Note: the PDK is modified. The flow below ran on ASAP7 with modified .lib files, in which the cells' delays, pin capacitances and power were randomly rescaled. The results are therefore not those of the original ASAP7. The other PDK files (.lef, .gds, wire RC) are unchanged.

<file path="src/rtl/seg_scan_pkg.sv">
// Shared types and default constants for the multiplexed 7-segment scan controller.
package seg_scan_pkg;

  typedef enum logic [1:0] {
    ST_IDLE  = 2'd0,
    ST_BLANK = 2'd1,
    ST_SHOW  = 2'd2
  } state_e;

  localparam int unsigned DEF_NUM_DIGITS   = 4;
  localparam int unsigned DEF_DWELL_CYCLES = 10_000;
  localparam int unsigned DEF_BLANK_CYCLES = 16;

endpackage

</file>
<file path="src/rtl/seg_scan_timer.sv">
// Loadable down-counter; done_c is high while the count sits at zero, so a
// load of N-1 yields a slot of exactly N cycles ending on the done cycle.
module seg_scan_timer #(
  parameter int unsigned CNT_W = 4
) (
  input  logic             clk,
  input  logic             rst_n,
  input  logic             clr,
  input  logic             load,
  input  logic [CNT_W-1:0] load_val,
  output logic             done_c
);

  logic [CNT_W-1:0] cnt;

  // Count register: load wins, then clear, then decrement to zero and hold.
  always_ff @(posedge clk or negedge rst_n) begin
    if (!rst_n) begin
      cnt <= '0;
    end else if (load) begin
      cnt <= load_val;
    end else if (clr) begin
      cnt <= '0;
    end else if (cnt != '0) begin
      cnt <= cnt - CNT_W'(1);
    end
  end

  assign done_c = (cnt == '0);

endmodule

</file>
<file path="src/rtl/seg_scan_ctrl.sv">
// Multiplexed 7-segment digit scanner with blanking gap and frame-synchronous
// shadow update. Optional macro SEG_SCAN_LZB_EN enables leading-zero blanking.
module seg_scan_ctrl
  import seg_scan_pkg::*;
#(
  parameter int unsigned NUM_DIGITS   = DEF_NUM_DIGITS,
  parameter int unsigned DWELL_CYCLES = DEF_DWELL_CYCLES,
  parameter int unsigned BLANK_CYCLES = DEF_BLANK_CYCLES
) (
  input  logic                    clk,
  input  logic                    rst_n,
  input  logic                    ena,
  input  logic                    upd_req,
  input  logic [4*NUM_DIGITS-1:0] upd_data,
  output logic                    upd_ack,
  output logic [3:0]              digit_val,
  output logic [NUM_DIGITS-1:0]   digit_sel,
  output logic                    frame_start
);

  localparam int unsigned DATA_W  = 4 * NUM_DIGITS;
  localparam int unsigned IDX_W   = $clog2(NUM_DIGITS);
  localparam int unsigned MAX_CYC = (DWELL_CYCLES > BLANK_CYCLES) ? DWELL_CYCLES : BLANK_CYCLES;
  localparam int unsigned CNT_W   = (MAX_CYC > 1) ? $clog2(MAX_CYC) : 1;

  localparam logic [CNT_W-1:0] BLANK_LOAD = CNT_W'(BLANK_CYCLES - 1);
  localparam logic [CNT_W-1:0] DWELL_LOAD = CNT_W'(DWELL_CYCLES - 1);
  localparam logic [IDX_W-1:0] LAST_IDX   = IDX_W'(NUM_DIGITS - 1);

  state_e                  state, state_nxt;
  logic [IDX_W-1:0]        idx, idx_nxt;
  logic [DATA_W-1:0]       shadow, shadow_nxt;
  logic [3:0]              val_nxt;
  logic [NUM_DIGITS-1:0]   sel_nxt;
  logic                    ack_nxt;
  logic                    fs_nxt;
  logic                    tmr_load;
  logic                    tmr_clr;
  logic [CNT_W-1:0]        tmr_val;
  logic                    tmr_done_c;
  logic                    show_en_c;
  logic [NUM_DIGITS-1:0]   onehot_c;

  seg_scan_timer #(.CNT_W(CNT_W)) u_timer (
    .clk      (clk),
    .rst_n    (rst_n),
    .clr      (tmr_clr),
    .load     (tmr_load),
    .load_val (tmr_val),
    .done_c   (tmr_done_c)
  );

  assign onehot_c = NUM_DIGITS'(1) << idx;

`ifdef SEG_SCAN_LZB_EN
  // Digit idx>0 stays dark when it and every more-significant nibble are zero.
  assign show_en_c = (idx == '0) || (|(shadow >> {idx, 2'b00}));
`else
  assign show_en_c = 1'b1;
`endif

  // Next-state and next-output logic for the IDLE/BLANK/SHOW scan sequence.
  always_comb begin
    state_nxt  = state;
    idx_nxt    = idx;
    shadow_nxt = shadow;
    val_nxt    = digit_val;
    sel_nxt    = '0;
    ack_nxt    = 1'b0;
    fs_nxt     = 1'b0;
    tmr_load   = 1'b0;
    tmr_clr    = 1'b0;
    tmr_val    = BLANK_LOAD;

    if (!ena) begin
      state_nxt = ST_IDLE;
      idx_nxt   = '0;
      tmr_clr   = 1'b1;
    end else begin
      case (state)
        ST_IDLE: begin
          state_nxt = ST_BLANK;
          idx_nxt   = '0;
          tmr_load  = 1'b1;
          fs_nxt    = 1'b1;
          val_nxt   = shadow[3:0];
        end
        ST_BLANK: begin
          if (tmr_done_c) begin
            state_nxt = ST_SHOW;
            tmr_load  = 1'b1;
            tmr_val   = DWELL_LOAD;
            sel_nxt   = show_en_c ? onehot_c : '0;
          end
        end
        ST_SHOW: begin
          if (tmr_done_c) begin
            state_nxt = ST_BLANK;
            tmr_load  = 1'b1;
            if (idx == LAST_IDX) begin
              idx_nxt = '0;
              fs_nxt  = 1'b1;
              if (upd_req) begin
                shadow_nxt = upd_data;
                ack_nxt    = 1'b1;
              end
            end else begin
              idx_nxt = idx + IDX_W'(1);
            end
            val_nxt = shadow_nxt[{idx_nxt, 2'b00} +: 4];
          end else begin
            sel_nxt = show_en_c ? onehot_c : '0;
          end
        end
        default: state_nxt = ST_IDLE;
      endcase
    end
  end

  // State, shadow and registered outputs.
  always_ff @(posedge clk or negedge rst_n) begin
    if (!rst_n) begin
      state       <= ST_IDLE;
      idx         <= '0;
      shadow      <= '0;
      digit_val   <= '0;
      digit_sel   <= '0;
      upd_ack     <= 1'b0;
      frame_start <= 1'b0;
    end else begin
      state       <= state_nxt;
      idx         <= idx_nxt;
      shadow      <= shadow_nxt;
      digit_val   <= val_nxt;
      digit_sel   <= sel_nxt;
      upd_ack     <= ack_nxt;
      frame_start <= fs_nxt;
    end
  end

endmodule

</file>
<file path="config.mk">
export PLATFORM = asap7
export DESIGN_NAME = seg_scan_ctrl
export DESIGN_NICKNAME = d
export VERILOG_FILES = /design/src/rtl/seg_scan_pkg.sv /design/src/rtl/seg_scan_timer.sv /design/src/rtl/seg_scan_ctrl.sv
export SDC_FILE = /design/constraint.sdc
export NUM_CORES = 1
export LEC_CHECK = 0
export BUFFER_PORTS_ARGS = -buffer_cell BUFx2_ASAP7_75t_R
export CAP_MARGIN = 40
export CORE_MARGIN = 1.2
export CORE_UTILIZATION = 42
export CORNER = WC
export CTS_BUF_LIST = BUFx8_ASAP7_75t_R
export DETAILED_ROUTE_END_ITERATION = 10
export PLACE_DENSITY = 0.73
export SYNTH_ARGS = -nofsm -noshare
export SYNTH_HDL_FRONTEND = slang
export SYNTH_HIERARCHICAL = 1
export SYNTH_MINIMUM_KEEP_SIZE = 0
export SYNTH_SLANG_ARGS = --single-unit
export WC_NLDM_LIB_FILES = /design/modified/asap7sc7p5t_AO_RVT_SS_nldm_211120.lib /design/modified/asap7sc7p5t_INVBUF_RVT_SS_nldm_220122.lib /design/modified/asap7sc7p5t_OA_RVT_SS_nldm_211120.lib /design/modified/asap7sc7p5t_SIMPLE_RVT_SS_nldm_211120.lib /design/modified/asap7sc7p5t_SEQ_RVT_SS_nldm_220123.lib
</file>
<file path="constraint.sdc">
# times in ps, capacitances in fF
create_clock -name clk -period 610 [get_ports clk]
set_input_delay 30.5 -clock clk [delete_from_list [all_inputs] [get_ports clk]]
set_output_delay 30.5 -clock clk [all_outputs]
set_load 5 [all_outputs]
</file>
<file path="asap7_excerpts/config.mk">
# Excerpt of asap7/config.mk
# The design's config.mk overrides what is set with ?=.
export DONT_USE_CELLS          = *x1p*_ASAP7* *xp*_ASAP7*
export DONT_USE_CELLS          += SDF* ICG*
export PLACE_DENSITY ?= 0.60
export MIN_ROUTING_LAYER       ?= M2
export MIN_CLK_ROUTING_LAYER   ?= M4
export MAX_ROUTING_LAYER       ?= M7
</file>
<file path="asap7_excerpts/tech.lef">
# Excerpt of asap7/lef/asap7_tech_1x_201209.lef
LAYER M2
  TYPE ROUTING ;
  DIRECTION HORIZONTAL ;
  WIDTH 0.018 ;
  PITCH 0.045 0.036 ;
END M2
LAYER M3
  TYPE ROUTING ;
  DIRECTION VERTICAL ;
  PITCH 0.036 ;
  WIDTH 0.018 ;
END M3
LAYER M4
  TYPE ROUTING ;
  DIRECTION HORIZONTAL ;
  PITCH 0.048 ;
  WIDTH 0.024 ;
END M4
LAYER M5
  TYPE ROUTING ;
  DIRECTION VERTICAL ;
  PITCH 0.048 ;
  WIDTH 0.024 ;
END M5
LAYER M6
  TYPE ROUTING ;
  DIRECTION HORIZONTAL ;
  PITCH 0.064 ;
  WIDTH 0.032 ;
END M6
LAYER M7
  TYPE ROUTING ;
  DIRECTION VERTICAL ;
  PITCH 0.064 ;
  WIDTH 0.032 ;
  TYPE ROUTING ;
  DIRECTION VERTICAL ;
END M7
# Excerpt of asap7/lef/asap7sc7p5t_28_R_1x_220121a.lef
SITE asap7sc7p5t
  CLASS CORE ;
  SIZE 0.054 BY 0.270 ;
END asap7sc7p5t
</file>
<file path="asap7_excerpts/setRC.tcl">
# Excerpt of asap7/setRC.tcl
# Resistance in kohm and capacitance in fF, per um of wire. Final timing uses extracted values instead.
set_layer_rc -layer M2 -resistance 4.62311E-02 -capacitance 1.84542E-01
set_layer_rc -layer M3 -resistance 3.63251E-02 -capacitance 1.53955E-01
set_layer_rc -layer M4 -resistance 2.03083E-02 -capacitance 1.89434E-01
set_layer_rc -layer M5 -resistance 1.93005E-02 -capacitance 1.71593E-01
set_layer_rc -layer M6 -resistance 1.18619E-02 -capacitance 1.76146E-01
set_layer_rc -layer M7 -resistance 1.25311E-02 -capacitance 1.47030E-01
set_wire_rc -signal -resistance 3.23151E-02 -capacitance 1.73323E-01
set_wire_rc -clock -resistance 5.13971E-02 -capacitance 1.44549E-01
</file>
<file path="asap7_excerpts/modified/cells.lib">
/* modified .lib (not the original values) */
/* Excerpt of the modified library that the flow read. Cells: for some kinds of gate, the type with
   the most instances after synthesis of run 1. Some cells of the worst setup path after synthesis
   of run 1 are included. Some of that path's arcs have their delay table, with only the index
   points near the path's slews and loads. Where several tables fit an arc's edges, the slowest sets
   its delay; tables that set no delay on this path are left out. Further tables are examples, with
   their first few index points only. Units and nominal conditions, the same in each file, are given
   once. Other cells, attributes and tables are omitted. */
/* /design/modified/asap7sc7p5t_AO_RVT_SS_nldm_211120.lib (modified) */
library (asap7sc7p5t_AO_RVT_SS_nldm_211120) {
  delay_model : table_lookup;
  capacitive_load_unit (1,ff);
  leakage_power_unit : "1pW";
  time_unit : "1ps";
  voltage_unit : "1V";
  nom_voltage : 0.63;
  lu_table_template (delay_template_7x7_x1) {
    variable_1 : input_net_transition;
    variable_2 : total_output_net_capacitance;
  }
  power_lut_template (power_template_7x7_x1) {
    variable_1 : input_transition_time;
    variable_2 : total_output_net_capacitance;
  }
  cell (AO21x1_ASAP7_75t_R) {
    area : 0.08748;
    leakage_power () {
      value : 1053.08;
    }
    pin (Y) {
      direction : output;
      function : "(A1 * A2) + (B)";
      internal_power () {
        related_pin : "B";
        when : "(!A1 * !A2)";
        rise_power (power_template_7x7_x1) {
          index_1 ("5, 10, 20");
          index_2 ("0.72, 1.44, 2.88");
          values ( \
            "0.0487148, 0.0503128, 0.0515341", \
            "0.0473037, 0.0489636, 0.0503003", \
            "0.0447092, 0.0461779, 0.0478409" \
          );
        }
      }
    }
    pin (A1) {
      direction : input;
      capacitance : 0.344719;
    }
    pin (A2) {
      direction : input;
      capacitance : 0.353929;
    }
    pin (B) {
      direction : input;
      capacitance : 0.354524;
    }
  }
  cell (AO32x1_ASAP7_75t_R) {
    area : 0.11664;
    pin (Y) {
      direction : output;
      function : "(A1 * A2 * A3) + (B1 * B2)";
      timing () {
        related_pin : "A1";
        timing_sense : positive_unate;
        timing_type : combinational;
        when : "(A2 * A3 * B1 * !B2)";
        cell_fall (delay_template_7x7_x1) {
          index_1 ("20, 40");
          index_2 ("0.72, 1.44");
          values ( \
            "31.2056, 34.8911", \
            "34.527, 38.2089" \
          );
        }
      }
    }
    pin (A1) {
      direction : input;
      capacitance : 0.312875;
    }
    pin (A2) {
      direction : input;
      capacitance : 0.256512;
    }
    pin (A3) {
      direction : input;
      capacitance : 0.288873;
    }
    pin (B1) {
      direction : input;
      capacitance : 0.278313;
    }
    pin (B2) {
      direction : input;
      capacitance : 0.249973;
    }
  }
  cell (AOI22x1_ASAP7_75t_R) {
    area : 0.1458;
    pin (Y) {
      direction : output;
      function : "(!A1 * !B1) + (!A1 * !B2) + (!A2 * !B1) + (!A2 * !B2)";
      timing () {
        related_pin : "B1";
        timing_sense : negative_unate;
        timing_type : combinational;
        when : "(!A1 * A2 * B2)";
        cell_rise (delay_template_7x7_x1) {
          index_1 ("10, 20, 40");
          index_2 ("0.72, 1.44");
          values ( \
            "13.8656, 17.1473", \
            "15.7201, 19.0206", \
            "19.0549, 22.625" \
          );
        }
      }
    }
    pin (A1) {
      direction : input;
      capacitance : 0.66173;
    }
    pin (A2) {
      direction : input;
      capacitance : 0.7518;
    }
    pin (B1) {
      direction : input;
      capacitance : 0.603756;
    }
    pin (B2) {
      direction : input;
      capacitance : 0.695695;
    }
  }
}
/* /design/modified/asap7sc7p5t_INVBUF_RVT_SS_nldm_220122.lib (modified) */
library (asap7sc7p5t_INVBUF_RVT_SS_nldm_211120) {
  lu_table_template (delay_template_7x7_x1) {
    variable_1 : input_net_transition;
    variable_2 : total_output_net_capacitance;
  }
  cell (BUFx2_ASAP7_75t_R) {
    area : 0.0729;
    leakage_power () {
      value : 1999.05;
    }
    pin (Y) {
      direction : output;
      function : "A";
      timing () {
        related_pin : "A";
        timing_sense : positive_unate;
        timing_type : combinational;
        cell_fall (delay_template_7x7_x1) {
          index_1 ("5, 10, 20");
          index_2 ("2.88, 5.76, 11.52");
          values ( \
            "22.9595, 28.5682, 38.836", \
            "24.1218, 29.7385, 40.0167", \
            "26.701, 32.3101, 42.6065" \
          );
        }
      }
    }
    pin (A) {
      direction : input;
      capacitance : 0.42546;
    }
  }
  cell (INVx1_ASAP7_75t_R) {
    area : 0.04374;
    leakage_power () {
      value : 671.8;
    }
    pin (Y) {
      direction : output;
      function : "!A";
      timing () {
        related_pin : "A";
        timing_sense : negative_unate;
        timing_type : combinational;
        cell_rise (delay_template_7x7_x1) {
          index_1 ("5, 10");
          index_2 ("0.72, 1.44, 2.88");
          values ( \
            "9.53859, 14.0384, 22.9236", \
            "11.2373, 15.7681, 24.6635" \
          );
        }
      }
    }
    pin (A) {
      direction : input;
      capacitance : 0.399349;
    }
  }
}
/* /design/modified/asap7sc7p5t_OA_RVT_SS_nldm_211120.lib (modified) */
library (asap7sc7p5t_OA_RVT_SS_nldm_211120) {
  lu_table_template (delay_template_7x7_x1) {
    variable_1 : input_net_transition;
    variable_2 : total_output_net_capacitance;
  }
  cell (OA21x2_ASAP7_75t_R) {
    area : 0.10206;
    leakage_power () {
      value : 2670.38;
    }
    pin (Y) {
      direction : output;
      function : "(A1 * B) + (A2 * B)";
      timing () {
        related_pin : "A2";
        timing_sense : positive_unate;
        timing_type : combinational;
        cell_rise (delay_template_7x7_x1) {
          index_1 ("10, 20");
          index_2 ("2.88, 5.76, 11.52");
          values ( \
            "20.3184, 25.8853, 36.3184", \
            "22.0936, 27.6502, 38.0596" \
          );
        }
      }
    }
    pin (A1) {
      direction : input;
      capacitance : 0.518135;
    }
    pin (A2) {
      direction : input;
      capacitance : 0.548353;
    }
    pin (B) {
      direction : input;
      capacitance : 0.536924;
    }
  }
}
/* /design/modified/asap7sc7p5t_SIMPLE_RVT_SS_nldm_211120.lib (modified) */
library (asap7sc7p5t_SIMPLE_RVT_SS_nldm_211120) {
  lu_table_template (delay_template_7x7_x1) {
    variable_1 : input_net_transition;
    variable_2 : total_output_net_capacitance;
  }
  power_lut_template (power_template_7x7_x1) {
    variable_1 : input_transition_time;
    variable_2 : total_output_net_capacitance;
  }
  cell (AND2x2_ASAP7_75t_R) {
    area : 0.08748;
    pin (Y) {
      direction : output;
      function : "(A * B)";
      timing () {
        related_pin : "B";
        timing_sense : positive_unate;
        timing_type : combinational;
        cell_rise (delay_template_7x7_x1) {
          index_1 ("10, 20, 40");
          index_2 ("1.44, 2.88");
          values ( \
            "18.0817, 21.5478", \
            "20.0461, 23.5026", \
            "23.8842, 27.3267" \
          );
        }
      }
    }
    pin (A) {
      direction : input;
      capacitance : 0.299822;
    }
    pin (B) {
      direction : input;
      capacitance : 0.32856;
    }
  }
  cell (AND3x1_ASAP7_75t_R) {
    area : 0.08748;
    leakage_power () {
      value : 1025.3;
    }
    pin (Y) {
      direction : output;
      function : "(A * B * C)";
    }
    pin (A) {
      direction : input;
      capacitance : 0.367608;
    }
    pin (B) {
      direction : input;
      capacitance : 0.342459;
    }
    pin (C) {
      direction : input;
      capacitance : 0.34193;
    }
  }
  cell (NAND2x1_ASAP7_75t_R) {
    area : 0.08748;
    leakage_power () {
      value : 764.925;
    }
    pin (Y) {
      direction : output;
      function : "(!A) + (!B)";
      timing () {
        related_pin : "A";
        timing_sense : negative_unate;
        timing_type : combinational;
        cell_rise (delay_template_7x7_x1) {
          index_1 ("5, 10, 20");
          index_2 ("0.72, 1.44");
          values ( \
            "8.00099, 10.538", \
            "8.87983, 11.4386", \
            "10.7708, 13.314" \
          );
        }
      }
    }
    pin (A) {
      direction : input;
      capacitance : 0.767666;
    }
    pin (B) {
      direction : input;
      capacitance : 0.767289;
    }
  }
  cell (NOR2x1_ASAP7_75t_R) {
    area : 0.08748;
    leakage_power () {
      value : 811.518;
    }
    pin (Y) {
      direction : output;
      function : "(!A * !B)";
      timing () {
        related_pin : "A";
        timing_sense : negative_unate;
        timing_type : combinational;
        cell_fall (delay_template_7x7_x1) {
          index_1 ("5, 10, 20, 40");
          index_2 ("0.72, 1.44, 2.88");
          values ( \
            "6.862, 8.9083, 12.9975", \
            "7.822, 9.92986, 14.003", \
            "9.92131, 12.0373, 16.1045", \
            "13.4855, 16.1566, 20.4973" \
          );
        }
      }
      internal_power () {
        related_pin : "B";
        rise_power (power_template_7x7_x1) {
          index_1 ("5, 10");
          index_2 ("0.72, 1.44");
          values ( \
            "0.132507, 0.134435", \
            "0.128954, 0.131267" \
          );
        }
      }
    }
    pin (A) {
      direction : input;
      capacitance : 0.705154;
    }
    pin (B) {
      direction : input;
      capacitance : 0.716741;
    }
  }
  cell (OR4x1_ASAP7_75t_R) {
    area : 0.10206;
    leakage_power () {
      value : 785.042;
    }
    pin (Y) {
      direction : output;
      function : "(A) + (B) + (C) + (D)";
      timing () {
        related_pin : "A";
        timing_sense : positive_unate;
        timing_type : combinational;
        cell_rise (delay_template_7x7_x1) {
          index_1 ("5, 10, 20");
          index_2 ("0.72, 1.44, 2.88");
          values ( \
            "10.4399, 13.0827, 18.1456", \
            "11.4548, 14.0981, 19.1886", \
            "13.3696, 16.0184, 21.0501" \
          );
        }
      }
    }
    pin (A) {
      direction : input;
      capacitance : 0.537368;
    }
    pin (B) {
      direction : input;
      capacitance : 0.494584;
    }
    pin (C) {
      direction : input;
      capacitance : 0.490677;
    }
    pin (D) {
      direction : input;
      capacitance : 0.509198;
    }
  }
  cell (TIEHIx1_ASAP7_75t_R) {
    area : 0.04374;
    leakage_power () {
      value : 1.02695;
    }
    pin (H) {
      direction : output;
      function : "1";
    }
  }
  cell (XNOR2x2_ASAP7_75t_R) {
    area : 0.16038;
    leakage_power () {
      value : 2197.57;
    }
    pin (Y) {
      direction : output;
      function : "(A * B) + (!A * !B)";
      timing () {
        related_pin : "A";
        timing_sense : positive_unate;
        timing_type : combinational;
        when : "B";
        cell_rise (delay_template_7x7_x1) {
          index_1 ("5, 10");
          index_2 ("1.44, 2.88, 5.76");
          values ( \
            "19.6578, 23.2857, 29.554", \
            "20.4736, 24.1027, 30.3717" \
          );
        }
      }
    }
    pin (A) {
      direction : input;
      capacitance : 0.820994;
    }
    pin (B) {
      direction : input;
      capacitance : 0.7815;
    }
  }
}
/* /design/modified/asap7sc7p5t_SEQ_RVT_SS_nldm_220123.lib (modified) */
library (asap7sc7p5t_SEQ_RVT_SS_nldm_220123) {
  lu_table_template (delay_template_7x7) {
    variable_1 : input_net_transition;
    variable_2 : total_output_net_capacitance;
  }
  power_lut_template (passive_power_template_7x1) {
    variable_1 : input_transition_time;
  }
  cell (DFFASRHQNx1_ASAP7_75t_R) {
    area : 0.37908;
    leakage_power () {
      value : 4124.52;
    }
    pin (QN) {
      direction : output;
      function : "IQN";
      timing () {
        related_pin : "CLK";
        timing_sense : non_unate;
        timing_type : rising_edge;
        cell_rise (delay_template_7x7) {
          index_1 ("5, 10");
          index_2 ("2.88, 5.76, 11.52");
          values ( \
            "77.6195, 95.4712, 126.506", \
            "79.1018, 96.9528, 127.99" \
          );
        }
      }
    }
    pin (CLK) {
      direction : input;
      capacitance : 0.407943;
      internal_power () {
        when : "(!D * !RESETN * !SETN * !QN)";
        rise_power (passive_power_template_7x1) {
          index_1 ("5, 10");
          values ( \
            "0.17406, 0.172771" \
          );
        }
      }
    }
    pin (D) {
      direction : input;
      capacitance : 0.496142;
    }
    pin (RESETN) {
      direction : input;
      capacitance : 0.661783;
    }
    pin (SETN) {
      direction : input;
      capacitance : 0.964825;
    }
    ff (IQN,IQNN) {
      clear : "!SETN";
      clocked_on : "CLK";
      next_state : "!D";
      preset : "!RESETN";
    }
  }
}
</file>
The following results are with the modified .lib, not the original.
# After elaboration in Yosys (flattened, before gate mapping)
# Cells that the tools add are included.
word_totals:
  regBits: 44
  in_bits: 20
  elab_cells: 69
classes:
  addsub: 2
  eq_ne: 8
  shift: 2
  n_mux: 40
  reduce_logical: 9
ops:
  columns: ["cell", "n"]
  rows:
  - ["two-way mux 14 bit", 6]
  - ["two-way mux 16 bit", 5]
  - ["two-way mux 2 bit", 9]
  - ["two-way mux 4 bit", 4]
  - ["one-hot mux 4 bit (2 select lines)", 2]
  - ["variable part select 16 x 5 -> 4 bit", 1]
  - ["zero test 14 bit", 1]
  - ["nonzero test 14 bit", 1]
  - ["subtractor 14 x 1 -> 14 bit, second input constant", 1]
  - ["two-way mux 1 bit", 10]
  - ["!= test 3 x 1 -> 1 bit, second input constant", 2]
  - ["!= test 3 bit, second input constant", 2]
  - ["one-hot mux 2 bit (3 select lines)", 1]
  - ["AND reduction 3 bit", 2]
  - ["equality test 2 bit, second input constant", 2]
  - ["one-hot mux 1 bit (2 select lines)", 2]
  - ["one-hot mux 2 bit (2 select lines)", 1]
  - ["AND reduction 2 bit", 2]
  - ["left shift 1 x 2 -> 4 bit, first input constant", 1]
  - ["adder 2 x 1 -> 2 bit, second input constant", 1]
  - ["equality test 2 x 1 -> 1 bit, second input constant", 1]
  - ["zero test 2 bit", 1]
  - ["!= test 2 bit, second input constant", 1]
  - ["nonzero test 2 bit", 1]
  - ["OR reduction 2 bit", 1]

# Logic depth before layout (Yosys ltp)
# Gate-level depths: netlist of run 1.
depth:
  depth_word: 8
  ltp_mapped: 12
  depth_no_buf: 8

# By module
# Netlist of run 1, hierarchy kept.
by_module_without_submodules:
  columns: ["module", "n_inst", "cells_each", "area_each_um2", "seq_area_each_um2"]
  rows:
  - ["seg_scan_ctrl", 1, 195, 26.040, 11.372]
  - ["seg_scan_timer", 1, 114, 14.974, 5.307]

# Worst setup path after synthesis of run 1
# Ideal clock, no wire load.
synth_timing:
  kind: "register to register"
  from: "register u_timer.cnt[1]"
  to: "register u_timer.cnt[1]"
  setup_time_ps: 28.7
  arrival_ps: 337.3
  path_slack_ps: 244.0
  stages_incl_launch_ff: 12
  period_less_slack_ps: 366.0
  path_cell_list: "DFFASRHQNx1 > AND3x2 > AND5x1 > BUFx6f > BUFx6f > AND2x2 > OA21x2 > NOR2x1 > BUFx2 > BUFx2 > AO32x1 > AOI22x1"
synth_between:
  elab_chain_len: 5
  elab_cells_between_ends: 10
synth_rtl:
  columns: ["item", "line_no", "rtl"]
  rows:
  - ["start: declaration", "seg_scan_timer.sv:14", "logic [CNT_W-1:0] cnt;"]
  - ["start signal: assignment", "seg_scan_timer.sv:21", "cnt <= load_val;"]
  - ["start signal: assignment", "seg_scan_timer.sv:25", "cnt <= cnt - CNT_W'(1);"]
  - ["zero test 14 bit (*)", "seg_scan_timer.sv:29", "assign done_c = (cnt == '0);"]
  - ["via tmr_done_c", "seg_scan_ctrl.sv:40", "logic tmr_done_c;"]
  - ["two-way mux 1 bit (*)", "seg_scan_ctrl.sv:89, seg_scan_ctrl.sv:97", null]
  - ["one-hot mux 1 bit (2 select lines) (*)", "seg_scan_ctrl.sv:80", "case (state)"]
  - ["two-way mux 1 bit (*)", "seg_scan_ctrl.sv:75", "if (!ena) begin"]
  - ["via tmr_load", "seg_scan_ctrl.sv:37", "logic tmr_load;"]
  - ["!= test 3 x 1 -> 1 bit (no source line) or two-way mux 14 bit (tied branches)", null, null]
# The timed path passes the listed nets; every way through them passes the cells marked *. The select of a mux whose other input is x is not followed.
# A chain may end at the register's enable or synchronous reset.

# Final worst setup path of run 1
layout_timing:
  from: "register u_timer.cnt[1]"
  to: "register u_timer.cnt[9]"
# The elaborated chain is that of the path after synthesis.

# Cells and area after synthesis of run 1, for the excerpt's cell types
synth_cell_usage:
  columns: ["lib_cell", "n", "area_um2"]
  rows:
  - ["DFFASRHQNx1", 44, 16.680]
  - ["INVx1", 40, 1.750]
  - ["AO21x1", 23, 2.012]
  - ["NOR2x1", 23, 2.012]
  - ["BUFx2", 23, 1.677]
  - ["NAND2x1", 19, 1.662]
  - ["OA21x2", 18, 1.837]
  - ["AND3x1", 17, 1.487]
  - ["AND2x2", 16, 1.400]
  - ["AO32x1", 15, 1.750]
  - ["OR4x1", 4, 0.408]
  - ["AOI22x1", 3, 0.437]
  - ["TIEHIx1", 2, 0.087]
  - ["XNOR2x2", 1, 0.160]
  - ["types not in the excerpt (18)", 61, 7.654]
  - ["total", 309, 41.014]

# Cell delays on the worst setup path before layout of run 1
# Ideal clock, no wire load.
synth_launch:
  kind: "register to register"
  launch_clk_at_ps: 0.0
synth_path_arcs:
  columns: ["lib_cell", "arc", "edges", "in_slew_ps", "fanout", "load_fF", "arc_delay_ps"]
  rows:
  - ["DFFASRHQNx1", "CLK->QN", "rise->rise", 0.0, 5, 3.02, 77.0]
  - ["AND3x2", "B->Y", "rise->rise", 51.3, 7, 3.01, 35.9]
  - ["AND5x1", "D->Y", "rise->rise", 20.9, 1, 0.94, 38.4]
  - ["BUFx6f", "A->Y", "rise->rise", 17.4, 4, 3.24, 18.2]
  - ["BUFx6f", "A->Y", "rise->rise", 10.0, 10, 4.30, 17.3]
  - ["AND2x2", "B->Y", "rise->rise", 11.7, 3, 1.39, 18.3]
  - ["OA21x2", "A2->Y", "rise->rise", 11.2, 8, 2.88, 20.5]
  - ["NOR2x1", "A->Y", "rise->fall", 15.9, 4, 1.33, 10.9]
  - ["BUFx2", "A->Y", "fall->fall", 12.4, 10, 3.69, 26.3]
  - ["BUFx2", "A->Y", "fall->fall", 18.2, 10, 4.93, 30.2]
  - ["AO32x1", "A1->Y", "fall->fall", 22.4, 1, 0.60, 31.0]
  - ["AOI22x1", "B1->Y", "fall->rise", 12.5, 1, 0.50, 13.3]
synth_path_end:
  arrival_ps: 337.3
  required_time_ps: 581.3
  path_slack_ps: 244.0

The following results are with the modified .lib, not the original.
==> flow_summary.toml, run 1 <==
[outcome]
run_status = "finished, final reports clean"

[cells_and_area]
multi_input_comb_area_um2 = 17.1
final_design_area_no_fill_um2 = 44.2
layout.filler_cells = 505
finalCoreUtilization_pct = 46.2
sequential_cell_area_um2 = 16.7
finish.net_count = 372
area_growth_from_synthesis_to_final_layout_pct = 7.71
drive_gt1_share_pct = 25.2
insertedDiodeCount = 0

[routing]
wl_m3_um = 343
m2_length_um = 235
route.detailed.drc = 0
wl_m4_um = 54
drt-pass1-iter-count = 4
num_vias = 2615
total_wirelength_of_the_detailed_routed_design_um = 658
detail_route.wl_per_cell_um = 1.55
postRouteAntennaNets = 0
drt_iter0_drc = 119
avgViaCountPerCell = 6.15

[worst_setup_path]
timing.critical_path.to_type = "flip-flop"
criticalPathCategory = "flip-flop to flip-flop"
critical_path.startpoint_type = "flip-flop"
cp_max_fo = 22
arrival_ps = 437
critPathRequiredTime_ps = 632

[global_route]
grt.overflow.total = 0
grt_max_degree = 45
number_of_global_route_vias_before_repair = 2465
grt_first_pass_wirelength_um = 1120
grt.total_usage_pct = 5.58

[sta]
finalWorstPathRequiredPeriod_ps = 415
maxClockFrequency_ghz = 2.41
slew_viol_final = 0
relSlewSlack_pct = 36.9
worstMarginPinSlew_ps = 202
tns_ps = 0
setup-violations-final = 0
min_period_over_period_pct = 68.0
rsz0062_at_grt = "false"
hold_violations = 0
finClkSkew_ps = 3.34
fin_hold_ws_ps = 0.488

[clocking]
insertion_delay_ps = 48
tritoncts = "done"
cts-root-buf = "BUFx8_ASAP7_75t_R"
number_of_buffers_inserted_during_clock_tree_synthesis = 5
cts_buffer_depth = 2
cts_resized = 0
clk_pin_slew_ps = 20
number_of_sinks_on_the_clock_net = 44
clock_tree.htree_level_count = 2

[yosys]
synth_sequential_area_ratio_pct = 40.7
ffs_w_async_s_r_synth_pct = 100
synth_area_leader_cell = "DFFASRHQNx1_ASAP7_75t_R"
ys.flop_type = "DFFASRHQNx1_ASAP7_75t_R"
synthDominantCellAreaShare_pct = 40.7
ys_seq_elements = 44
yosys-top-cells-area = "DFFASRHQNx1_ASAP7_75t_R 41%, BUFx6f_ASAP7_75t_R 6.8%, AO21x1_ASAP7_75t_R 4.9%"
synth-warning-count = 33
synthesis.instances = 309
post_synth.cell_area_avg_um2 = 0.133
netlist-cell-type-count = 32
netlist_area_um2 = 41.0

[power]
internal-power_w = 0.000124
vdd_ir_drop_max_mv = 1.54
power.share.switching_pct = 39.8
seqPwrFrac_pct = 32.9
clock_power_share_pct = 23.5
pwr_density_cell_mw_per_mm2 = 4660
netSwitchingPower_w = 0.0000819
p_leak_nw = 371
power_frac_comb_pct = 43.6

[floorplanning]
fp.coreArea_um2 = 95.5
die_h_um = 12.3
rows = 36
ioPinCount = 30
fp.dieW_um = 12.3
die_area_um2 = 151
start_util_pct = 42.9

[placed_design]
placed_area_um2 = 42.2
numPortBuffers = 29
gp_congestion = 0.556
post-dp-hpwl_um = 483

[min_path]
min_path_type = "primary input to flip-flop"

[run]
cap_violations = 0
Yosys cell counts (3+ instances only):
master / count
NOR2x1_ASAP7_75t_R: 23
DFFASRHQNx1_ASAP7_75t_R: 44
OR4x1_ASAP7_75t_R: 4
BUFx6f_ASAP7_75t_R: 19
INVx1_ASAP7_75t_R: 40
AO21x1_ASAP7_75t_R: 23
BUFx3_ASAP7_75t_R: 4
OA211x2_ASAP7_75t_R: 7
AND3x1_ASAP7_75t_R: 17
OA21x2_ASAP7_75t_R: 18
AND4x1_ASAP7_75t_R: 6
AOI22x1_ASAP7_75t_R: 3
BUFx2_ASAP7_75t_R: 23
OAI21x1_ASAP7_75t_R: 4
AO32x1_ASAP7_75t_R: 15
OR3x1_ASAP7_75t_R: 3
AO22x1_ASAP7_75t_R: 3
NAND2x1_ASAP7_75t_R: 19
AND2x2_ASAP7_75t_R: 16
metrics by stage:
step | setup WS, ps | power (W) | cells
after floorplan | 244 | 0.000156 | 360
after global placement | 209 | 0.000156 | 412
after detailed placement | 199 | 0.000157 | 412
after CTS | 198 | 0.000206 | 420
after global routing | 178 | 0.000216 | 425
final | 195 | 0.000206 | 425
sequential cells by signal, summed over array words and instances (netlist names):
name and count:
shadow 16, u_timer/cnt 14, digit_sel 4, digit_val 4
idx 2, state 2, frame_start 1, upd_ack 1
power by group through the flow:
stage	combinational (W)	sequential [W]	clock (W)
2_1_floorplan	0.0000908	0.0000657	0
6_report	0.0000898	0.0000679	0.0000484
5_1_grt	0.0000953	0.0000691	0.0000514
3_3_place_gp	0.0000875	0.0000686	0
3_5_place_dp	0.0000885	0.0000689	0
4_1_cts	0.0000890	0.0000680	0.0000493
path summary, 6_finish.rpt:
| kind | from | endpoint | slack, ps | cells after the start |
|---|---|---|---|---|
| hold reg to reg | u_timer/cnt[3]$_DFFE_PN0P_ | u_timer/cnt[3]$_DFFE_PN0P_ | 74 | 1 |
| min in group asynchronous | rst_n | u_timer/cnt[5]$_DFFE_PN0P_ | 25 | 1 |
| setup / recovery | u_timer/cnt[1]$_DFFE_PN0P_ | u_timer/cnt[9]$_DFFE_PN0P_ | 195 | 8 |
| setup reg to reg | u_timer/cnt[1]$_DFFE_PN0P_ | u_timer/cnt[9]$_DFFE_PN0P_ | 195 | 8 |
| max in group asynchronous | rst_n | shadow[11]$_DFFE_PN0P_ | 547 | 1 |
| hold / removal | upd_data[10] | shadow[10]$_DFFE_PN0P_ | 0.5 | 2 |
timing repair:
action | CTS | global route
hold buffers | 0 | 5
hold endpoints to repair | 0 | 5
setup buffers | 0 | 0
layout make-up:
type / instances / share of cell area, %
tap: 72 / 4.75
clock inverter: 3 / 1.75
tie: 54 / 5.35
clock buffer: 5 / 1.98
sequential: 44 / 37.8
multi-input combinational: 172 / 38.7
inverter: 41 / 4.09
timing repair buffer: 34 / 5.61
kinds of logic (layout without fill, tap and decap cells):
| family | Yosys count | after routing | synth area share, % |
|---|---|---|---|
| other | 3 | 54 | 0.320 |
| buffers and inverters | 90 | 83 | 17.3 |
| and+or+nand+nor | 96 | 96 | 21.9 |
| DFF | 44 | 44 | 40.7 |
| xor gates and xnor gates | 1 | 1 | 0.391 |
| AOI/OAI and AO/OA | 75 | 75 | 19.4 |
routing by layer:
metal / share of wire (%) / up-vias / GRT usage (%)
M7: 0 / - / 0
M2: 36 / 1406 / 11.8
M5: 3.6 / 0 / 1.45
M4: 8.2 / 21 / 1.83
M1: - / 1037 / -
M3: 52 / 151 / 12.0
M6: 0 / 0 / 0
worst max-delay path, stage by stage (launching register included):
cell                     delay, ps
DFFASRHQNx1_ASAP7_75t_R         85
AND3x2_ASAP7_75t_R              50
AND5x1_ASAP7_75t_R              70
AND2x2_ASAP7_75t_R              31
OA21x2_ASAP7_75t_R              33
NOR2x1_ASAP7_75t_R              46
AND3x1_ASAP7_75t_R              29
NAND2x1_ASAP7_75t_R             15
AO32x1_ASAP7_75t_R              26
cells in the final DEF, fill, tap and decap left out, drive strengths merged:
| cell | n |
|---|---|
| AND2 | 16 |
| AND3 | 18 |
| AND4 | 6 |
| AND5 | 3 |
| AO21 | 23 |
| AO22 | 3 |
| AO221 | 1 |
| AO32 | 15 |
| AOI21 | 1 |
| AOI22 | 3 |
| BUF | 39 |
| CKINVDC | 2 |
| DFFASRHQN | 44 |
| INV | 42 |
| NAND2 | 19 |
| NAND3 | 2 |
| NOR2 | 23 |
| OA21 | 18 |
| OA211 | 7 |
| OAI21 | 4 |
| OR2 | 2 |
| OR3 | 3 |
| OR4 | 4 |
| TIEHI | 48 |
| TIELO | 6 |
| XNOR2 | 1 |
No activity file was read; power rests on OpenSTA's default activity.
==> inputs of run 2 (changes only) <==
Settings changed: PLACE_DENSITY 0.73 to 0.75.
Clock period 610 ps to 361 ps, I/O delays scaled along.
The following results are with the modified .lib, not the original.
==> flow_summary.toml, run 2 (synthesized netlist as in run 1, its figures left out) <==
[routing]
route.detailed.drc = 0
wl_m3_um = 399
num_vias = 2780
avgViaCountPerCell = 6.18
detail_route.wl_per_cell_um = 1.59
wl_m4_um = 60
postRouteAntennaNets = 0
m2_length_um = 240
topRoutingLayerUsed = "M5"
drt_iter0_drc = 94
total_wirelength_of_the_detailed_routed_design_um = 716
drt-pass1-iter-count = 4

[cells_and_area]
top_register_by_number_of_flip_flops = "shadow"
largest_registers = "shadow (16), u_timer/cnt (14)"
layout_commonest_cell = "TIEHIx1_ASAP7_75t_R"
finish.net_count = 397
area_growth_from_synthesis_to_final_layout_pct = 12.6
insertedDiodeCount = 0
largest_register_ff_count = 16
final_cell_mix = "48 x TIEHIx1_ASAP7_75t_R, 46 x BUFx2_ASAP7_75t_R, 44 x DFFASRHQNx1_ASAP7_75t_R, 40 x INVx1_ASAP7_75t_R"
finalCoreUtilization_pct = 48.4
layout.filler_cells = 494
drive_gt1_share_pct = 30.2

[clocking]
cts_buffer_depth = 2
cts-root-buf = "BUFx8_ASAP7_75t_R"
number_of_buffers_inserted_during_clock_tree_synthesis = 5
clock_tree.htree_level_count = 2
cts_post_setup_buffers_inserted = 0
clk_pin_slew_ps = 20
insertion_delay_ps = 48
number_of_sinks_on_the_clock_net = 44
tritoncts = "done"

[sta]
maxClockFrequency_ghz = 3.04
tns_ps = 0
worstMarginPinSlew_ps = 208
setup-violations-final = 0
slew_viol_final = 0
hold_violations = 0
rsz0062_at_grt = "false"
relSlewSlack_pct = 35.0
finalWorstPathRequiredPeriod_ps = 329
finClkSkew_ps = 2.76
min_period_over_period_pct = 91.2

[placed_design]
post-dp-hpwl_um = 523
numPortBuffers = 29
gp_congestion = 0.555

[global_route]
grt.overflow.total = 0
grt.total_usage_pct = 6.00
number_of_global_route_vias_before_repair = 2700
grt_max_degree = 45
grt_first_pass_wirelength_um = 1220

[power]
clock_power_share_pct = 21.5
power_frac_comb_pct = 48.0
netSwitchingPower_w = 0.000141
p_leak_nw = 418
pwr_density_cell_mw_per_mm2 = 7860
vdd_ir_drop_max_mv = 3.16
power.share.switching_pct = 38.8
internal-power_w = 0.000222
seqPwrFrac_pct = 30.5
total_power_w = 0.000363

[worst_setup_path]
arrival_ps = 353
criticalPathCategory = "flip-flop to flip-flop"
critPathRequiredTime_ps = 385
cp_max_fo = 33
timing.critical_path.to_type = "flip-flop"
critical_path.startpoint_type = "flip-flop"

[floorplanning]
fp.dieW_um = 12.3
start_util_pct = 42.9
die_h_um = 12.3
rows = 36
ioPinCount = 30
fp.coreArea_um2 = 95.5
die_area_um2 = 151

[min_path]
min_path_type = "primary input to flip-flop"

[run]
cap_violations = 0

[outcome]
run_status = "finished, final reports clean"
[run 2: cell count changes in the layout (fill, tap and decap cells not counted), sizes merged]
| cell | delta |
|---|---|
| BUF | +25 |
| INV | +1 |
| CKINVDC | -1 |
[run 2: through the flow]
stage	setup slack [ps]	instances	cell area (um^2)	hold WS (ps)
2_1_floorplan	0.713	360	43.4	-4.55
3_3_place_gp	41.7	425	43.6	40.4
3_5_place_dp	36.5	425	43.6	40.7
4_1_cts	34.9	450	46.2	5.78
5_1_grt	23.7	450	46.2	4.87
6_report	31.6	450	46.2	5.45
[run 2: path summary, 6_finish.rpt]
kind,from,endpoint,slack (ps),depth (start not counted)
setup / recovery,u_timer/cnt[11]$_DFFE_PN0P_,shadow[8]$_DFFE_PN0P_,32,7
hold / removal,upd_data[14],shadow[14]$_DFFE_PN0P_,5,3
setup reg to reg,u_timer/cnt[11]$_DFFE_PN0P_,shadow[8]$_DFFE_PN0P_,32,7
hold reg to reg,shadow[14]$_DFFE_PN0P_,shadow[14]$_DFFE_PN0P_,74,2
max in group asynchronous,rst_n,digit_sel[2]$_DFF_PN0_,308,1
min in group asynchronous,rst_n,u_timer/cnt[5]$_DFFE_PN0P_,11,1
[run 2: power groups by stage]
stage	Sequential (W)	Combinational, W	Clock (W)
final	0.000111	0.000174	0.0000781
after global placement	0.000111	0.000168	0
after global routing	0.000112	0.000184	0.0000829
after detailed placement	0.000112	0.000171	0
after floorplan	0.000111	0.000155	0
after CTS	0.000111	0.000173	0.0000790
[run 2: area by class of cell]
class	instances	area [um^2]	area share (%)
Tap cell	72	2.10	4.55
Clock buffer	5	0.875	1.89
Tie cell	54	2.36	5.11
Clock inverter	3	0.496	1.07
Timing Repair Buffer	59	4.67	10.1
Inverter	41	1.81	3.91
Multi-Input combinational cell	172	17.2	37.2
Sequential cell	44	16.7	36.1
[run 2: metal layers]
layer,vias up,global-route usage [%]
M2,1509,12.6
M5,0,1.17
M3,161,13.5
M1,1087,-
M7,-,0
M4,23,1.67
M6,0,0
[run 2: timing repair]
item	in CTS	in global routing
endpoints found under the hold margin	20	0
hold buffers	17	0
resized for setup	0	0
[run 2: critical path: stages (launching register included)]
cell	delay (ps)
DFFASRHQNx1_ASAP7_75t_R	80
AND5x2_ASAP7_75t_R	41
AND5x1_ASAP7_75t_R	42
BUFx3_ASAP7_75t_R	29
AND3x1_ASAP7_75t_R	22
AND4x1_ASAP7_75t_R	29
BUFx6f_ASAP7_75t_R	30
AO21x1_ASAP7_75t_R	26
==> inputs of run 3 (changes only) <==
==> constraint.sdc (replaced) <==
# times in ps, capacitances in fF
create_clock -name clk -period 361 [get_ports clk]
set_input_delay 54.15 -clock clk [delete_from_list [all_inputs] [get_ports clk]]
set_output_delay 54.15 -clock clk [all_outputs]
set_load 5 [all_outputs]
The following results are with the modified .lib, not the original.
==> flow_summary.toml, run 3 (synthesized netlist as in run 1, its figures left out) <==
[global_route]
number_of_global_route_vias_before_repair = 2623
grt_max_degree = 45
grt_first_pass_wirelength_um = 1180
grt.total_usage_pct = 5.86
grt.overflow.total = 0

[clocking]
insertion_delay_ps = 48
clock_tree.htree_level_count = 2
holdBufCountCts = 0
cts_resized = 0
clk_pin_slew_ps = 20
number_of_buffers_inserted_during_clock_tree_synthesis = 5
number_of_sinks_on_the_clock_net = 44
cts_post_setup_buffers_inserted = 0
tritoncts = "done"
cts-root-buf = "BUFx8_ASAP7_75t_R"
cts_buffer_depth = 2

[routing]
drt-pass1-iter-count = 4
postRouteAntennaNets = 0
m2_length_um = 236
detail_route.wl_per_cell_um = 1.62
avgViaCountPerCell = 6.20
topRoutingLayerUsed = "M5"
wl_m4_um = 63
total_wirelength_of_the_detailed_routed_design_um = 700
drt_iter0_drc = 109
route.detailed.drc = 0
num_vias = 2686
wl_m3_um = 379

[sta]
rsz0062_at_grt = "false"
finalWorstPathRequiredPeriod_ps = 330
setup-violations-final = 0
hold_violations = 0
worstMarginPinSlew_ps = 207
relSlewSlack_pct = 35.2
maxClockFrequency_ghz = 3.03
finClkSkew_ps = 2.99
slew_viol_final = 0
min_period_over_period_pct = 91.3
tns_ps = 0

[power]
p_leak_nw = 401
pwr_density_cell_mw_per_mm2 = 8030
vdd_ir_drop_max_mv = 3.15

[placed_design]
gp_congestion = 0.555
numPortBuffers = 29
post-dp-hpwl_um = 523
placed_area_um2 = 43.6

[worst_setup_path]
cp_max_fo = 33
criticalPathCategory = "flip-flop to flip-flop"
arrival_ps = 354
critical_path.startpoint_type = "flip-flop"
timing.critical_path.to_type = "flip-flop"
ff2ff_setup_slack_ps = 31
critPathRequiredTime_ps = 385

[cells_and_area]
finalCoreUtilization_pct = 47.1
largest_registers = "shadow (16), u_timer/cnt (14)"
finish.net_count = 380
final_design_area_no_fill_um2 = 45.0
layout.filler_cells = 494
largest_register_ff_count = 16
insertedDiodeCount = 0
top_register_by_number_of_flip_flops = "shadow"
layout_commonest_cell = "TIEHIx1_ASAP7_75t_R"
area_growth_from_synthesis_to_final_layout_pct = 9.60
final_cell_mix = "48 x TIEHIx1_ASAP7_75t_R, 44 x DFFASRHQNx1_ASAP7_75t_R, 40 x INVx1_ASAP7_75t_R, 29 x BUFx2_ASAP7_75t_R"
drive_gt1_share_pct = 26.9

[floorplanning]
start_util_pct = 42.9
die_h_um = 12.3
fp.dieW_um = 12.3
ioPinCount = 30
die_area_um2 = 151
fp.coreArea_um2 = 95.5
rows = 36

[min_path]
min_path_type = "primary input to flip-flop"

[outcome]
run_status = "finished, final reports clean"

[run]
cap_violations = 0
run 3: changes by cell type in the layout (fill, tap and decap cells not counted), sizes merged:
cell  delta
BUF     -17
run 3: final timing paths:
check                                                  from                         end  cells past startpoint
worst min register to register       shadow[14]$_DFFE_PN0P_      shadow[14]$_DFFE_PN0P_                      2
max in group asynchronous                             rst_n      digit_sel[2]$_DFF_PN0_                      1
min in group asynchronous                             rst_n  u_timer/cnt[5]$_DFFE_PN0P_                      1
worst min-delay path                           upd_data[14]      shadow[14]$_DFFE_PN0P_                      2
worst max register to register  u_timer/cnt[11]$_DFFE_PN0P_       shadow[8]$_DFFE_PN0P_                      7
worst max-delay path            u_timer/cnt[11]$_DFFE_PN0P_       shadow[8]$_DFFE_PN0P_                      7
run 3: per-stage QoR:
| step | hold WS [ps] | std cells | power, W | setup slack, ps |
|---|---|---|---|---|
| after floorplan | 31.6 | 360 | 0.000266 | 0.713 |
| after global placement | 74.4 | 425 | 0.000279 | 41.7 |
| after detailed placement | 74.4 | 425 | 0.000283 | 36.5 |
| after CTS | 24.3 | 433 | 0.000361 | 34.9 |
| after global routing | 22.7 | 433 | 0.000377 | 23.6 |
| final | 23.9 | 433 | 0.000361 | 31.5 |
run 3: metal layers:
| metal | up-vias | GRT usage (%) |
|---|---|---|
| M5 | 0 | 1.37 |
| M6 | 0 | 0 |
| M2 | 1450 | 12.3 |
| M7 | - | 0 |
| M3 | 161 | 12.8 |
| M1 | 1053 | - |
| M4 | 22 | 1.93 |
run 3: report_power, final:
part,leakage [nW],switching [W],total [W],internal (W)
Combinational,270,0.0000888,0.000172,0.0000828
Sequential,109,0.0000132,0.000111,0.0000973
Clock,22.9,0.0000383,0.0000782,0.0000399
run 3: critical path, stage by stage (launching register included):
cell and delay [ps]:
DFFASRHQNx1_ASAP7_75t_R 79, AND5x2_ASAP7_75t_R 41, AND5x1_ASAP7_75t_R 43, BUFx3_ASAP7_75t_R 30, AND3x1_ASAP7_75t_R 22, AND4x1_ASAP7_75t_R 29
BUFx6f_ASAP7_75t_R 31, AO21x1_ASAP7_75t_R 26
run 3: layout make-up:
| class | count | area [um^2] | area share (%) |
|---|---|---|---|
| multi-input cells | 172 | 17.2 | 38.3 |
| clock buffers | 5 | 0.875 | 1.95 |
| tie cells | 54 | 2.36 | 5.25 |
| repair buffers | 42 | 3.43 | 7.62 |
| clock inverters | 3 | 0.496 | 1.10 |
| well taps | 72 | 2.10 | 4.67 |
| inverters | 41 | 1.81 | 4.02 |
| flip-flops and latches | 44 | 16.7 | 37.1 |
